Note: the PDK is modified. The flow below ran on ASAP7 with modified .lib files, in which the cells' delays, pin capacitances and power were randomly rescaled. The results are therefore not those of the original ASAP7. The other PDK files (.lef, .gds, wire RC) are unchanged.

[config.mk]
export PLATFORM = asap7
export DESIGN_NAME = dmme_ctrl
export DESIGN_NICKNAME = d
export VERILOG_FILES = /design/src/rtl/dmme_ctrl.sv
export SDC_FILE = /design/constraint.sdc
export NUM_CORES = 2
export LEC_CHECK = 0
export BUFFER_PORTS_ARGS = -buffer_cell BUFx2_ASAP7_75t_R
export CAP_MARGIN = 20
export CORE_UTILIZATION = 40
export CORNER = TC
export CTS_CLUSTER_DIAMETER = 5
export DETAILED_ROUTE_END_ITERATION = 8
export PLACE_DENSITY = 0.66
export SYNTH_ARGS = -nofsm -noshare
export SYNTH_HDL_FRONTEND = slang
export SYNTH_SLANG_ARGS = --single-unit
export TC_NLDM_LIB_FILES = /design/modified/asap7sc7p5t_AO_RVT_TT_nldm_211120.lib /design/modified/asap7sc7p5t_INVBUF_RVT_TT_nldm_220122.lib /design/modified/asap7sc7p5t_OA_RVT_TT_nldm_211120.lib /design/modified/asap7sc7p5t_SIMPLE_RVT_TT_nldm_211120.lib /design/modified/asap7sc7p5t_SEQ_RVT_TT_nldm_220123.lib
[constraint.sdc]
# times in ps, capacitances in fF
create_clock -name clk -period 3220 [get_ports clk]
set_input_delay 483 -clock clk [delete_from_list [all_inputs] [get_ports clk]]
set_output_delay 483 -clock clk [all_outputs]
set_load 2 [all_outputs]
[src/rtl/dmme_ctrl.sv]
// rtl/dmme_ctrl.sv - job controller feeding a skewed 2x2 operand schedule to a DMME engine
//
// Optional feature macro: DMME_CTRL_TIMEOUT_EN (WAIT gives up after TIMEOUT_CYC cycles).
//
// Ports:
//   clk, rst                    clock, asynchronous active-high reset
//   start, abort                job request (IDLE only) and synchronous cancel
//   mode_in, mask_in            0=DENDEN / 1=SPADEN, masks {m11_1,m21_1,m11_2,m21_2}
//   op_valid, op_ready          operand-beat handshake; op_a, op_b carry one beat
//   busy                        high outside IDLE
//   eng_clr, eng_en, eng_mode   engine clear pulse, enable and latched mode
//   eng_mask                    latched masks
//   eng_ain1..eng_bin2          skewed operand feed
//   eng_done, eng_cout          engine completion flag and results {c12_1,c12_2,c22_1,c22_2}
//   res_valid, res_ready        result handshake; res_c results, res_err timeout flag
module dmme_ctrl #(
    parameter int TIMEOUT_CYC = 64
) (
    input  logic         clk,
    input  logic         rst,
    input  logic         start,
    input  logic         abort,
    input  logic         mode_in,
    input  logic [15:0]  mask_in,
    input  logic         op_valid,
    output logic         op_ready,
    input  logic [63:0]  op_a,
    input  logic [63:0]  op_b,
    output logic         busy,
    output logic         eng_clr,
    output logic         eng_en,
    output logic         eng_mode,
    output logic [15:0]  eng_mask,
    output logic [63:0]  eng_ain1,
    output logic [63:0]  eng_bin1,
    output logic [63:0]  eng_ain2,
    output logic [63:0]  eng_bin2,
    input  logic         eng_done,
    input  logic [127:0] eng_cout,
    output logic         res_valid,
    input  logic         res_ready,
    output logic [127:0] res_c,
    output logic         res_err
);

    typedef enum logic [2:0] {IDLE, LOAD, FEED, WAIT, RESULT} state_t;

    state_t      state;
    // Slot order: 0=A1_0/B1_0, 1=A1_1/B1_1, 2=A2_0/B2_0, 3=A2_1/B2_1
    logic [63:0] a_slot [4];
    logic [63:0] b_slot [4];
    logic [1:0]  beat_cnt;
    logic [1:0]  feed_cnt;
    logic        done_seen;
    logic [1:0]  slot_idx;
    logic        last_beat;

`ifdef DMME_CTRL_TIMEOUT_EN
    localparam int TW = (TIMEOUT_CYC > 1) ? $clog2(TIMEOUT_CYC) : 1;
    localparam logic [TW-1:0] TO_LAST = TW'(TIMEOUT_CYC - 1);
    logic [TW-1:0] to_cnt;
`else
    localparam int TIMEOUT_UNUSED = TIMEOUT_CYC;
    assign res_err = 1'b0;
`endif

    assign busy = (state != IDLE);

    // SPADEN beats land in the *_0 slots only, so its second beat goes to slot 2.
    always_comb begin
        slot_idx  = eng_mode ? {beat_cnt[0], 1'b0} : beat_cnt;
        last_beat = eng_mode ? (beat_cnt == 2'd1) : (beat_cnt == 2'd3);
    end

    always_ff @(posedge clk or posedge rst) begin
        if (rst) begin
            state     <= IDLE;
            op_ready  <= 1'b0;
            eng_clr   <= 1'b0;
            eng_en    <= 1'b0;
            eng_mode  <= 1'b0;
            eng_mask  <= '0;
            eng_ain1  <= '0;
            eng_bin1  <= '0;
            eng_ain2  <= '0;
            eng_bin2  <= '0;
            res_valid <= 1'b0;
            res_c     <= '0;
            beat_cnt  <= '0;
            feed_cnt  <= '0;
            done_seen <= 1'b0;
            for (int i = 0; i < 4; i++) begin
                a_slot[i] <= '0;
                b_slot[i] <= '0;
            end
`ifdef DMME_CTRL_TIMEOUT_EN
            res_err   <= 1'b0;
            to_cnt    <= '0;
`endif
        end else begin
            eng_clr <= 1'b0;
            if (abort) begin
                state     <= IDLE;
                op_ready  <= 1'b0;
                eng_en    <= 1'b0;
                eng_ain1  <= '0;
                eng_bin1  <= '0;
                eng_ain2  <= '0;
                eng_bin2  <= '0;
                res_valid <= 1'b0;
                done_seen <= 1'b0;
`ifdef DMME_CTRL_TIMEOUT_EN
                res_err   <= 1'b0;
                to_cnt    <= '0;
`endif
            end else begin
                case (state)
                    IDLE: begin
                        if (start) begin
                            state     <= LOAD;
                            eng_mode  <= mode_in;
                            eng_mask  <= mask_in;
                            eng_clr   <= 1'b1;
                            op_ready  <= 1'b1;
                            beat_cnt  <= '0;
                            done_seen <= 1'b0;
                            // Unloaded slots must read as zero (SPADEN *_1 slots).
                            for (int i = 0; i < 4; i++) begin
                                a_slot[i] <= '0;
                                b_slot[i] <= '0;
                            end
                        end
                    end
                    LOAD: begin
                        if (op_valid) begin
                            a_slot[slot_idx] <= op_a;
                            b_slot[slot_idx] <= op_b;
                            beat_cnt         <= beat_cnt + 2'd1;
                            if (last_beat) begin
                                // Slot 0 is always loaded by the first beat, so F1 can be
                                // presented straight from storage here.
                                state    <= FEED;
                                op_ready <= 1'b0;
                                eng_en   <= 1'b1;
                                feed_cnt <= '0;
                                eng_ain1 <= a_slot[0];
                                eng_bin1 <= b_slot[0];
                                eng_ain2 <= '0;
                                eng_bin2 <= '0;
                            end
                        end
                    end
                    FEED: begin
                        if (eng_done) begin
                            done_seen <= 1'b1;
                        end
                        feed_cnt <= feed_cnt + 2'd1;
                        // Outputs are registered: each step loads the next F-cycle values.
                        case (feed_cnt)
                            2'd0: begin
                                eng_ain1 <= a_slot[1];
                                eng_bin1 <= b_slot[1];
                                eng_ain2 <= a_slot[2];
                                eng_bin2 <= b_slot[2];
                            end
                            2'd1: begin
                                eng_ain1 <= '0;
                                eng_bin1 <= '0;
                                eng_ain2 <= a_slot[3];
                                eng_bin2 <= b_slot[3];
                            end
                            2'd2: begin
                                eng_ain1 <= '0;
                                eng_bin1 <= '0;
                                eng_ain2 <= '0;
                                eng_bin2 <= '0;
                            end
                            default: begin
                                state <= WAIT;
`ifdef DMME_CTRL_TIMEOUT_EN
                                to_cnt <= '0;
`endif
                            end
                        endcase
                    end
                    WAIT: begin
                        if (eng_done || done_seen) begin
                            state     <= RESULT;
                            res_c     <= eng_cout;
                            res_valid <= 1'b1;
                            eng_en    <= 1'b0;
                            done_seen <= 1'b0;
`ifdef DMME_CTRL_TIMEOUT_EN
                            res_err   <= 1'b0;
                        end else if (to_cnt == TO_LAST) begin
                            state     <= RESULT;
                            res_c     <= '0;
                            res_err   <= 1'b1;
                            res_valid <= 1'b1;
                            eng_en    <= 1'b0;
                        end else begin
                            to_cnt <= to_cnt + 1'b1;
`endif
                        end
                    end
                    RESULT: begin
                        if (res_ready) begin
                            state     <= IDLE;
                            res_valid <= 1'b0;
`ifdef DMME_CTRL_TIMEOUT_EN
                            res_err   <= 1'b0;
`endif
                        end
                    end
                    default: state <= IDLE;
                endcase
            end
        end
    end

endmodule

[asap7_excerpts/config.mk]
# From asap7/config.mk (excerpt)
# The design's config.mk overrides what is set with ?=.
export DONT_USE_CELLS          = *x1p*_ASAP7* *xp*_ASAP7*
export DONT_USE_CELLS          += SDF* ICG*
export IO_PLACER_H             ?= M4
export IO_PLACER_V             ?= M5
export PLACE_DENSITY ?= 0.60
export MIN_ROUTING_LAYER       ?= M2
export MIN_CLK_ROUTING_LAYER   ?= M4
export MAX_ROUTING_LAYER       ?= M7
[asap7_excerpts/tech.lef]
# From asap7/lef/asap7_tech_1x_201209.lef (excerpt)
LAYER M2
  TYPE ROUTING ;
  DIRECTION HORIZONTAL ;
  WIDTH 0.018 ;
  PITCH 0.045 0.036 ;
END M2
LAYER M3
  TYPE ROUTING ;
  DIRECTION VERTICAL ;
  PITCH 0.036 ;
  WIDTH 0.018 ;
END M3
LAYER M4
  TYPE ROUTING ;
  DIRECTION HORIZONTAL ;
  PITCH 0.048 ;
  WIDTH 0.024 ;
END M4
LAYER M5
  TYPE ROUTING ;
  DIRECTION VERTICAL ;
  PITCH 0.048 ;
  WIDTH 0.024 ;
END M5
LAYER M6
  TYPE ROUTING ;
  DIRECTION HORIZONTAL ;
  PITCH 0.064 ;
  WIDTH 0.032 ;
END M6
LAYER M7
  TYPE ROUTING ;
  DIRECTION VERTICAL ;
  PITCH 0.064 ;
  WIDTH 0.032 ;
  TYPE ROUTING ;
  DIRECTION VERTICAL ;
END M7
# From asap7/lef/asap7sc7p5t_28_R_1x_220121a.lef (excerpt)
SITE asap7sc7p5t
  CLASS CORE ;
  SIZE 0.054 BY 0.270 ;
END asap7sc7p5t
[asap7_excerpts/setRC.tcl]
# From asap7/setRC.tcl (excerpt)
# Resistance in kohm and capacitance in fF, per um of wire. Final timing uses extracted values instead.
set_layer_rc -layer M2 -resistance 4.62311E-02 -capacitance 1.84542E-01
set_layer_rc -layer M3 -resistance 3.63251E-02 -capacitance 1.53955E-01
set_layer_rc -layer M4 -resistance 2.03083E-02 -capacitance 1.89434E-01
set_layer_rc -layer M5 -resistance 1.93005E-02 -capacitance 1.71593E-01
set_layer_rc -layer M6 -resistance 1.18619E-02 -capacitance 1.76146E-01
set_layer_rc -layer M7 -resistance 1.25311E-02 -capacitance 1.47030E-01
set_wire_rc -signal -resistance 3.23151E-02 -capacitance 1.73323E-01
set_wire_rc -clock -resistance 5.13971E-02 -capacitance 1.44549E-01
[asap7_excerpts/modified/cells.lib]
/* modified .lib: these are not the original PDK's values */
/* An excerpt, not the whole library; the values are the modified ones that the flow read. It holds,
   for a selection of cell families, the type with the most instances after synthesis. It also
   covers part of the worst setup path after synthesis. Some of that path's arcs have their delay
   table, with only the index points near the path's slews and loads. Of an arc's conditions, only
   those that set its delay on the path are kept. Further tables are examples, with their first few
   index points only. Units and nominal conditions, the same in each file, are given once.
   Everything else is left out. */
/* /design/modified/asap7sc7p5t_AO_RVT_TT_nldm_211120.lib (modified) */
library (asap7sc7p5t_AO_RVT_TT_nldm_211120) {
  delay_model : table_lookup;
  capacitive_load_unit (1,ff);
  leakage_power_unit : "1pW";
  time_unit : "1ps";
  voltage_unit : "1V";
  nom_voltage : 0.7;
  lu_table_template (delay_template_7x7_x1) {
    variable_1 : input_net_transition;
    variable_2 : total_output_net_capacitance;
  }
  power_lut_template (power_template_7x7_x1) {
    variable_1 : input_transition_time;
    variable_2 : total_output_net_capacitance;
  }
  cell (AO32x1_ASAP7_75t_R) {
    area : 0.11664;
    leakage_power () {
      value : 136.79;
    }
    pin (Y) {
      direction : output;
      function : "(A1 * A2 * A3) + (B1 * B2)";
      timing () {
        related_pin : "A1";
        timing_sense : positive_unate;
        timing_type : combinational;
        cell_rise (delay_template_7x7_x1) {
          index_1 ("5, 10");
          index_2 ("0.72, 1.44, 2.88");
          values ( \
            "22.5721, 26.3158, 32.8749", \
            "23.8912, 27.6897, 34.2464" \
          );
        }
      }
      internal_power () {
        related_pin : "B2";
        when : "(!A1 * !A2 * !A3 * B1)";
        rise_power (power_template_7x7_x1) {
          index_1 ("5, 10");
          index_2 ("0.72, 1.44, 2.88");
          values ( \
            "0.102733, 0.106459, 0.110298", \
            "0.100209, 0.103892, 0.107828" \
          );
        }
      }
    }
    pin (A1) {
      direction : input;
      capacitance : 0.462207;
      rise_capacitance : 0.45863;
      fall_capacitance : 0.462207;
    }
    pin (A2) {
      direction : input;
      capacitance : 0.383522;
      rise_capacitance : 0.383522;
      fall_capacitance : 0.380127;
    }
    pin (A3) {
      direction : input;
      capacitance : 0.428101;
      rise_capacitance : 0.428101;
      fall_capacitance : 0.424167;
    }
    pin (B1) {
      direction : input;
      capacitance : 0.407607;
      rise_capacitance : 0.407607;
      fall_capacitance : 0.407594;
    }
    pin (B2) {
      direction : input;
      capacitance : 0.369042;
      rise_capacitance : 0.369042;
      fall_capacitance : 0.363836;
    }
  }
}
/* /design/modified/asap7sc7p5t_INVBUF_RVT_TT_nldm_220122.lib (modified) */
library (asap7sc7p5t_INVBUF_RVT_TT_nldm_211120) {
  lu_table_template (delay_template_7x7_x1) {
    variable_1 : input_net_transition;
    variable_2 : total_output_net_capacitance;
  }
  power_lut_template (power_template_7x7_x1) {
    variable_1 : input_transition_time;
    variable_2 : total_output_net_capacitance;
  }
  cell (BUFx2_ASAP7_75t_R) {
    area : 0.0729;
    leakage_power () {
      value : 197.818;
    }
    pin (Y) {
      direction : output;
      function : "A";
      internal_power () {
        related_pin : "A";
        rise_power (power_template_7x7_x1) {
          index_1 ("5, 10, 20");
          index_2 ("1.44, 2.88");
          values ( \
            "0.231145, 0.242198", \
            "0.226297, 0.236433", \
            "0.216206, 0.222677" \
          );
        }
      }
    }
    pin (A) {
      direction : input;
      capacitance : 0.390024;
      rise_capacitance : 0.390024;
      fall_capacitance : 0.389988;
    }
  }
  cell (BUFx6f_ASAP7_75t_R) {
    area : 0.1458;
    pin (Y) {
      direction : output;
      function : "A";
      timing () {
        related_pin : "A";
        timing_sense : positive_unate;
        timing_type : combinational;
        cell_fall (delay_template_7x7_x1) {
          index_1 ("5, 10, 20");
          index_2 ("2.88, 5.76");
          values ( \
            "17.9171, 20.4579", \
            "19.985, 22.5279", \
            "24.0243, 26.5312" \
          );
        }
      }
    }
    pin (A) {
      direction : input;
      capacitance : 0.878095;
      rise_capacitance : 0.877234;
      fall_capacitance : 0.878095;
    }
  }
  cell (INVx1_ASAP7_75t_R) {
    area : 0.04374;
    leakage_power () {
      value : 67.5296;
    }
    pin (Y) {
      direction : output;
      function : "!A";
      timing () {
        related_pin : "A";
        timing_sense : negative_unate;
        timing_type : combinational;
        cell_rise (delay_template_7x7_x1) {
          index_1 ("5, 10, 20");
          index_2 ("0.72, 1.44");
          values ( \
            "7.52879, 10.727", \
            "9.4823, 12.6613", \
            "12.6366, 16.6428" \
          );
        }
      }
    }
    pin (A) {
      direction : input;
      capacitance : 0.663323;
      rise_capacitance : 0.663323;
      fall_capacitance : 0.663022;
    }
  }
}
/* /design/modified/asap7sc7p5t_OA_RVT_TT_nldm_211120.lib (modified) */
library (asap7sc7p5t_OA_RVT_TT_nldm_211120) {
  lu_table_template (delay_template_7x7_x1) {
    variable_1 : input_net_transition;
    variable_2 : total_output_net_capacitance;
  }
  cell (OA211x2_ASAP7_75t_R) {
    area : 0.11664;
    leakage_power () {
      value : 285.203;
    }
    pin (Y) {
      direction : output;
      function : "(A1 * B * C) + (A2 * B * C)";
      timing () {
        related_pin : "C";
        timing_sense : positive_unate;
        timing_type : combinational;
        when : "(A1 * A2 * B)";
        cell_fall (delay_template_7x7_x1) {
          index_1 ("20, 40");
          index_2 ("1.44, 2.88");
          values ( \
            "34.1042, 37.4043", \
            "40.3169, 43.6121" \
          );
        }
      }
    }
    pin (A1) {
      direction : input;
      capacitance : 0.463687;
      rise_capacitance : 0.458967;
      fall_capacitance : 0.463687;
    }
    pin (A2) {
      direction : input;
      capacitance : 0.491063;
      rise_capacitance : 0.490818;
      fall_capacitance : 0.491063;
    }
    pin (B) {
      direction : input;
      capacitance : 0.374121;
      rise_capacitance : 0.374121;
      fall_capacitance : 0.368172;
    }
    pin (C) {
      direction : input;
      capacitance : 0.384231;
      rise_capacitance : 0.384231;
      fall_capacitance : 0.376063;
    }
  }
}
/* /design/modified/asap7sc7p5t_SIMPLE_RVT_TT_nldm_211120.lib (modified) */
library (asap7sc7p5t_SIMPLE_RVT_TT_nldm_211120) {
  lu_table_template (delay_template_7x7_x1) {
    variable_1 : input_net_transition;
    variable_2 : total_output_net_capacitance;
  }
  cell (AND3x1_ASAP7_75t_R) {
    area : 0.08748;
    leakage_power () {
      value : 93.7068;
    }
    pin (Y) {
      direction : output;
      function : "(A * B * C)";
      timing () {
        related_pin : "A";
        timing_sense : positive_unate;
        timing_type : combinational;
        cell_rise (delay_template_7x7_x1) {
          index_1 ("5, 10");
          index_2 ("0.72, 1.44, 2.88");
          values ( \
            "19.0558, 22.3465, 27.9742", \
            "20.1831, 23.515, 29.078" \
          );
        }
      }
    }
    pin (A) {
      direction : input;
      capacitance : 0.507189;
      rise_capacitance : 0.506628;
      fall_capacitance : 0.507189;
    }
    pin (B) {
      direction : input;
      capacitance : 0.475593;
      rise_capacitance : 0.475593;
      fall_capacitance : 0.465347;
    }
    pin (C) {
      direction : input;
      capacitance : 0.474969;
      rise_capacitance : 0.474969;
      fall_capacitance : 0.463778;
    }
  }
  cell (NAND2x1_ASAP7_75t_R) {
    area : 0.08748;
    leakage_power () {
      value : 112.22;
    }
    pin (Y) {
      direction : output;
      function : "(!A) + (!B)";
    }
    pin (A) {
      direction : input;
      capacitance : 0.940674;
      rise_capacitance : 0.940674;
      fall_capacitance : 0.906272;
    }
    pin (B) {
      direction : input;
      capacitance : 0.940814;
      rise_capacitance : 0.939401;
      fall_capacitance : 0.940814;
    }
  }
  cell (NAND2x2_ASAP7_75t_R) {
    area : 0.1458;
    pin (Y) {
      direction : output;
      function : "(!A) + (!B)";
      timing () {
        related_pin : "B";
        timing_sense : negative_unate;
        timing_type : combinational;
        cell_rise (delay_template_7x7_x1) {
          index_1 ("10, 20, 40");
          index_2 ("2.88, 5.76");
          values ( \
            "10.6766, 15.3779", \
            "13.5354, 18.2411", \
            "18.1171, 24.0657" \
          );
        }
      }
    }
    pin (A) {
      direction : input;
      capacitance : 1.82595;
      rise_capacitance : 1.82595;
      fall_capacitance : 1.75516;
    }
    pin (B) {
      direction : input;
      capacitance : 1.93754;
      rise_capacitance : 1.93623;
      fall_capacitance : 1.93754;
    }
  }
  cell (NOR2x1_ASAP7_75t_R) {
    area : 0.08748;
    leakage_power () {
      value : 102.578;
    }
    pin (Y) {
      direction : output;
      function : "(!A * !B)";
      timing () {
        related_pin : "A";
        timing_sense : negative_unate;
        timing_type : combinational;
        cell_rise (delay_template_7x7_x1) {
          index_1 ("5, 10");
          index_2 ("0.72, 1.44, 2.88");
          values ( \
            "11.1104, 14.469, 21.0856", \
            "12.9104, 16.2955, 22.9465" \
          );
        }
      }
    }
    pin (A) {
      direction : input;
      capacitance : 0.851156;
      rise_capacitance : 0.819182;
      fall_capacitance : 0.851156;
    }
    pin (B) {
      direction : input;
      capacitance : 0.864603;
      rise_capacitance : 0.864603;
      fall_capacitance : 0.862503;
    }
  }
  cell (OR2x2_ASAP7_75t_R) {
    area : 0.08748;
    leakage_power () {
      value : 258.32;
    }
    pin (Y) {
      direction : output;
      function : "(A) + (B)";
      timing () {
        related_pin : "B";
        timing_sense : positive_unate;
        timing_type : combinational;
        cell_fall (delay_template_7x7_x1) {
          index_1 ("10, 20");
          index_2 ("1.44, 2.88");
          values ( \
            "26.7496, 30.55", \
            "30.3271, 34.1282" \
          );
        }
      }
    }
    pin (A) {
      direction : input;
      capacitance : 0.385105;
      rise_capacitance : 0.376548;
      fall_capacitance : 0.385105;
    }
    pin (B) {
      direction : input;
      capacitance : 0.395781;
      rise_capacitance : 0.395781;
      fall_capacitance : 0.394865;
    }
  }
  cell (OR5x1_ASAP7_75t_R) {
    area : 0.11664;
    pin (Y) {
      direction : output;
      function : "(A) + (B) + (C) + (D) + (E)";
      timing () {
        related_pin : "E";
        timing_sense : positive_unate;
        timing_type : combinational;
        cell_fall (delay_template_7x7_x1) {
          index_1 ("10, 20");
          index_2 ("1.44, 2.88, 5.76");
          values ( \
            "56.6666, 64.754, 77.9199", \
            "58.7644, 66.8451, 80.0089" \
          );
        }
      }
    }
    pin (A) {
      direction : input;
      capacitance : 0.392662;
      rise_capacitance : 0.392662;
      fall_capacitance : 0.391626;
    }
    pin (B) {
      direction : input;
      capacitance : 0.356947;
      rise_capacitance : 0.348199;
      fall_capacitance : 0.356947;
    }
    pin (C) {
      direction : input;
      capacitance : 0.355685;
      rise_capacitance : 0.346685;
      fall_capacitance : 0.355685;
    }
    pin (D) {
      direction : input;
      capacitance : 0.356163;
      rise_capacitance : 0.347351;
      fall_capacitance : 0.356163;
    }
    pin (E) {
      direction : input;
      capacitance : 0.384517;
      rise_capacitance : 0.375067;
      fall_capacitance : 0.384517;
    }
  }
  cell (TIEHIx1_ASAP7_75t_R) {
    area : 0.04374;
    leakage_power () {
      value : 0.920675;
    }
    pin (H) {
      direction : output;
      function : "1";
    }
  }
  cell (XOR2x2_ASAP7_75t_R) {
    area : 0.16038;
    leakage_power () {
      value : 282.368;
    }
    pin (Y) {
      direction : output;
      function : "(A * !B) + (!A * B)";
      timing () {
        related_pin : "A";
        timing_sense : positive_unate;
        timing_type : combinational;
        when : "!B";
        cell_rise (delay_template_7x7_x1) {
          index_1 ("5, 10, 20");
          index_2 ("1.44, 2.88");
          values ( \
            "18.8138, 22.0046", \
            "19.7991, 22.9876", \
            "21.6259, 24.7996" \
          );
        }
      }
    }
    pin (A) {
      direction : input;
      capacitance : 0.727461;
      rise_capacitance : 0.662926;
      fall_capacitance : 0.727461;
    }
    pin (B) {
      direction : input;
      capacitance : 0.767904;
      rise_capacitance : 0.767904;
      fall_capacitance : 0.761826;
    }
  }
}
/* /design/modified/asap7sc7p5t_SEQ_RVT_TT_nldm_220123.lib (modified) */
library (asap7sc7p5t_SEQ_RVT_TT_nldm_220123) {
  lu_table_template (delay_template_7x7) {
    variable_1 : input_net_transition;
    variable_2 : total_output_net_capacitance;
  }
  power_lut_template (passive_power_template_7x1) {
    variable_1 : input_transition_time;
  }
  cell (DFFASRHQNx1_ASAP7_75t_R) {
    area : 0.37908;
    leakage_power () {
      value : 470.345;
    }
    pin (QN) {
      direction : output;
      function : "IQN";
      timing () {
        related_pin : "CLK";
        timing_sense : non_unate;
        timing_type : rising_edge;
        cell_rise (delay_template_7x7) {
          index_1 ("5, 10, 20");
          index_2 ("0.72, 1.44");
          values ( \
            "58.9789, 64.9435", \
            "60.9623, 66.9249", \
            "64.821, 70.8035" \
          );
        }
      }
    }
    pin (CLK) {
      direction : input;
      capacitance : 0.421238;
      rise_capacitance : 0.421238;
      fall_capacitance : 0.419597;
      internal_power () {
        when : "(!D * !RESETN * !SETN * !QN)";
        rise_power (passive_power_template_7x1) {
          index_1 ("5, 10, 20");
          values ( \
            "0.413872, 0.409367, 0.401803" \
          );
        }
      }
    }
    pin (D) {
      direction : input;
      capacitance : 0.511128;
      rise_capacitance : 0.511128;
      fall_capacitance : 0.508467;
    }
    pin (RESETN) {
      direction : input;
      capacitance : 0.673209;
      rise_capacitance : 0.673209;
      fall_capacitance : 0.670965;
    }
    pin (SETN) {
      direction : input;
      capacitance : 0.9823;
      rise_capacitance : 0.980288;
      fall_capacitance : 0.9823;
    }
    ff (IQN,IQNN) {
      clear : "!SETN";
      clocked_on : "CLK";
      next_state : "!D";
      preset : "!RESETN";
    }
  }
}
Results with the modified .lib:
The excerpt's cells in the synthesized netlist
Cells by type: INVx1 (number 931, total area 40.722 µm²); DFFASRHQNx1 (number 925, total area 350.649 µm²); BUFx2 (number 829, total area 60.434 µm²); AO32x1 (number 512, total area 59.720 µm²); OA211x2 (number 257, total area 29.976 µm²); NAND2x1 (number 135, total area 11.810 µm²); BUFx6f (number 26, total area 3.791 µm²); OR2x2 (number 20, total area 1.750 µm²); AND3x1 (number 10, total area 0.875 µm²); NOR2x1 (number 4, total area 0.350 µm²); XOR2x2 (number 2, total area 0.321 µm²); OR5x1 (number 2, total area 0.233 µm²); NAND2x2 (number 1, total area 0.146 µm²); TIEHIx1 (number 1, total area 0.044 µm²); other types (16) (number 891, total area 95.966 µm²); total (number 4546, total area 656.785 µm²).

Slew, load and delay along the worst setup path after synthesis
No wires, ideal clock.

Path kind: input port to flip-flop. Input arrival: 483.0 ps.

Arc by arc: BUFx6f (arc A->Y, edge in and out fall->fall, slew at the input 0.0 ps, load capacitance 4.04 fF, arc delay 16.9 ps, arrival at the output 499.9 ps); OR2x2 (arc B->Y, edge in and out fall->fall, slew at the input 10.5 ps, load capacitance 0.81 fF, arc delay 25.2 ps, arrival at the output 525.1 ps); OR5x1 (arc E->Y, edge in and out fall->fall, slew at the input 10.5 ps, load capacitance 1.77 fF, arc delay 58.6 ps, arrival at the output 583.7 ps); OA211x2 (arc C->Y, edge in and out fall->fall, slew at the input 26.6 ps, load capacitance 0.88 fF, arc delay 34.9 ps, arrival at the output 618.6 ps); BUFx6f (arc A->Y, edge in and out fall->fall, slew at the input 11.1 ps, load capacitance 5.28 fF, arc delay 22.5 ps, arrival at the output 641.1 ps); NAND2x2 (arc B->Y, edge in and out fall->rise, slew at the input 12.1 ps, load capacitance 2.98 fF, arc delay 11.4 ps, arrival at the output 652.6 ps); BUFx6f (arc A->Y, edge in and out rise->rise, slew at the input 17.0 ps, load capacitance 5.87 fF, arc delay 24.0 ps, arrival at the output 676.5 ps); BUFx6f (arc A->Y, edge in and out rise->rise, slew at the input 14.7 ps, load capacitance 5.93 fF, arc delay 23.2 ps, arrival at the output 699.7 ps); OA21x2 (arc A2->Y, edge in and out rise->rise, slew at the input 14.8 ps, load capacitance 0.51 fF, arc delay 17.1 ps, arrival at the output 716.8 ps).

Data arrival time: 716.8 ps. Required time: 3198.8 ps. Slack: 2482.0 ps.

Results with the modified .lib:
==> results.txt <==
Max Freq: 1025 MHz
Post-Place Setup Slack: 2160 ps
PnR Total Power: 1.934 mW
final design utilization: 0.4658
Total GRT Usage: 0.1115
LEAKAGE: 750.2 nW
die height: 42.52 um
crit-path max FO: 129
HP Class: register to register
Ys Warns: 1
pin count of the biggest net entering global routing: 133
status: complete, but fails checks
post-synth top area share: 0.5339
clock latency on the worst-skew pair: 131 ps
via count: 47530
nets: 5719
CTS resizes: 0
# H-tree levels: 4
crit path kind: primary input to register
post-synth top area cell: DFFASRHQNx1
worst vdd ir: 0.7731 mV
postcts setup bufs: 0
DR top layer: M7
CTS buffer count: 136
total detailed-routing wirelength: 17270 um
Die X-Extent: 42.52 um
Tightest Pin Transition: 340.9 ps
die area: 0.001808 mm^2
failing checks: slew limit
Yosys cell types: 30
Area contributors post-synth: DFFASRHQNx1 53%, BUFx2 9.2%, AO32x1 9.1%
final worst slack: 2245 ps
commonest non-fill, non-tap cell in the layout: INVx1
Final Hold Fails: 0
vias per cell: 8.023
post-synthesis sequential area ratio: 0.5339
area delta synth->final: 15.40%
Final Max Tran Viols: 38
Rel. slew slack: -0.06541
DR pass1 iterations: 5
final worst-path cycle share: 0.3029
fin crit period: 975.2 ps
# diodes: 0
Clock Sinks: 925
clk slew on worst S/H paths: 11 ps
nature of the critical path endpoint: register
most frequent cells in the layout: 930 x INVx1, 925 x DFFASRHQNx1, 925 x TIEHIx1
Initial DRC Count: 1726
Placeable Area: 0.001627 mm^2
Post-Layout Cell Count: 5924
CP arrival: 1070 ps
share of layout cells above drive strength 1: 0.2816
routability cong.: 0.5843
pwr dens: 2552 mW/mm^2
CTS max path bufs: 3
Initial Util: 0.4036
Synth Instances: 4546
first-pass GRT wire length: 25370 um
DP Cell Count: 5672
RSZ-0062 raised after global routing: no
Most used DFF post-synth: DFFASRHQNx1
M3 routed WL: 8238 um
DRC Markers: 0
max-cap viol count: 0
CTS Hold Bufs: 0
syn_area_per_cell: 0.1445 um^2
vias in the first global route: 41640
IO Port Bufs: 685
number of antenna-violating nets in the routed design: 0
critical path required time: 3314 ps
WL M2: 5517 um
post-DP HPWL: 10990 um
Layout Skew: 13.31 ps
Final setup viols: 0
FF-to-FF setup slack: 2508 ps
M4 wire len: 2534 um
CP startpoint kind: primary input
row cnt: 149
synthesized cell area: 656.8 um^2
#FFs+latches synth: 925
io pins: 687
CTS tree: built
setup_tns: 0 ps
DR WL/cell: 2.915 um
asr flop ratio synth: 1.000
Root Buffer: BUFx8
GRT overflow: 0
## path summary, 6_finish.rpt
check                          endpoint    startpoint  cells past startpoint
max in group asynchronous       eng_clr           rst                      6
hold / removal             eng_bin1[40]  eng_bin1[40]                      1
hold reg to reg            eng_bin1[40]  eng_bin1[40]                      1
setup / recovery              res_c[81]         abort                      7
setup reg to reg              res_c[81]      state[0]                      6
min in group asynchronous  eng_bin2[54]           rst                      2
## per-layer routing
layer	global-route usage	vias to the layer above
M1	-	16040
M7	0	-
M6	0	2
M2	0.2560	26450
M5	0.03705	4
M3	0.2179	4246
M4	0.04031	787
## cells in the mapped netlist, types with 2 or more instances
master         n
INVx1        931
DFFASRHQNx1  925
BUFx2        829
AO32x1       512
AO21x1       395
OA211x2      257
OA21x2       150
NAND2x1      135
AOI21x1      130
OA222x2      128
BUFx3         59
BUFx6f        26
OR2x2         20
AND3x1        10
OAI21x1        7
AND2x2         5
AND4x1         4
NOR2x1         4
OR4x1          3
BUFx12f        2
OAI22x1        2
OR3x1          2
OR5x1          2
XOR2x2         2
## worst max-delay path, cell delays in order
cell,delay [ps]
BUFx6f,41
NOR2x1,46
AND3x1,25
BUFx6f,38
NAND2x2,155
BUFx3,102
OA21x2,40
## kinds of logic (layout without fill, tap and decap cells)
| kind of cell | count (synthesis) | count (layout) | synth area share |
|---|---|---|---|
| AOI/OAI and AO/OA | 1582 | 1582 | 0.2716 |
| xor gates and xnor gates | 2 | 2 | 0.0004884 |
| buffers and inverters | 1848 | 1929 | 0.1686 |
| DFF | 925 | 925 | 0.5339 |
| other | 2 | 926 | 0.0001332 |
| and+or+nand+nor | 187 | 187 | 0.02528 |
## state kept, by name, summed over array words and instances, names as in the netlist, 16 cells and up
register and flops:
a_slot 256, b_slot 256, eng_ain1 64, eng_ain2 64
eng_bin1 64, eng_bin2 64, eng_mask 16, res_c 128
## where the power goes
group / internal (mW) / switching (mW)
registers: 0.646 / 0.0582
logic: 0.287 / 0.297
clock network: 0.478 / 0.167
total: 1.41 / 0.522
## layout make-up
cell class	instances	area [um^2]
Clock buffer	182	53.29
Clock inverter	68	9.477
Fill cell	7852	869.2
Inverter	931	40.77
Multi-Input combinational cell	1771	195.3
Sequential cell	925	350.6
Tap cell	373	10.88
Tie cell	926	40.50
Timing Repair Buffer	748	57.04
## per-stage QoR
step                      area [um^2]  hold WS (ps)
after floorplan                 697.2         62.71
after global placement          694.5         64.65
after detailed placement        694.5         64.96
after CTS                       757.3         64.77
after global routing            757.9         65.22
final                           757.9         64.09
(Power assumes the default switching activity.)
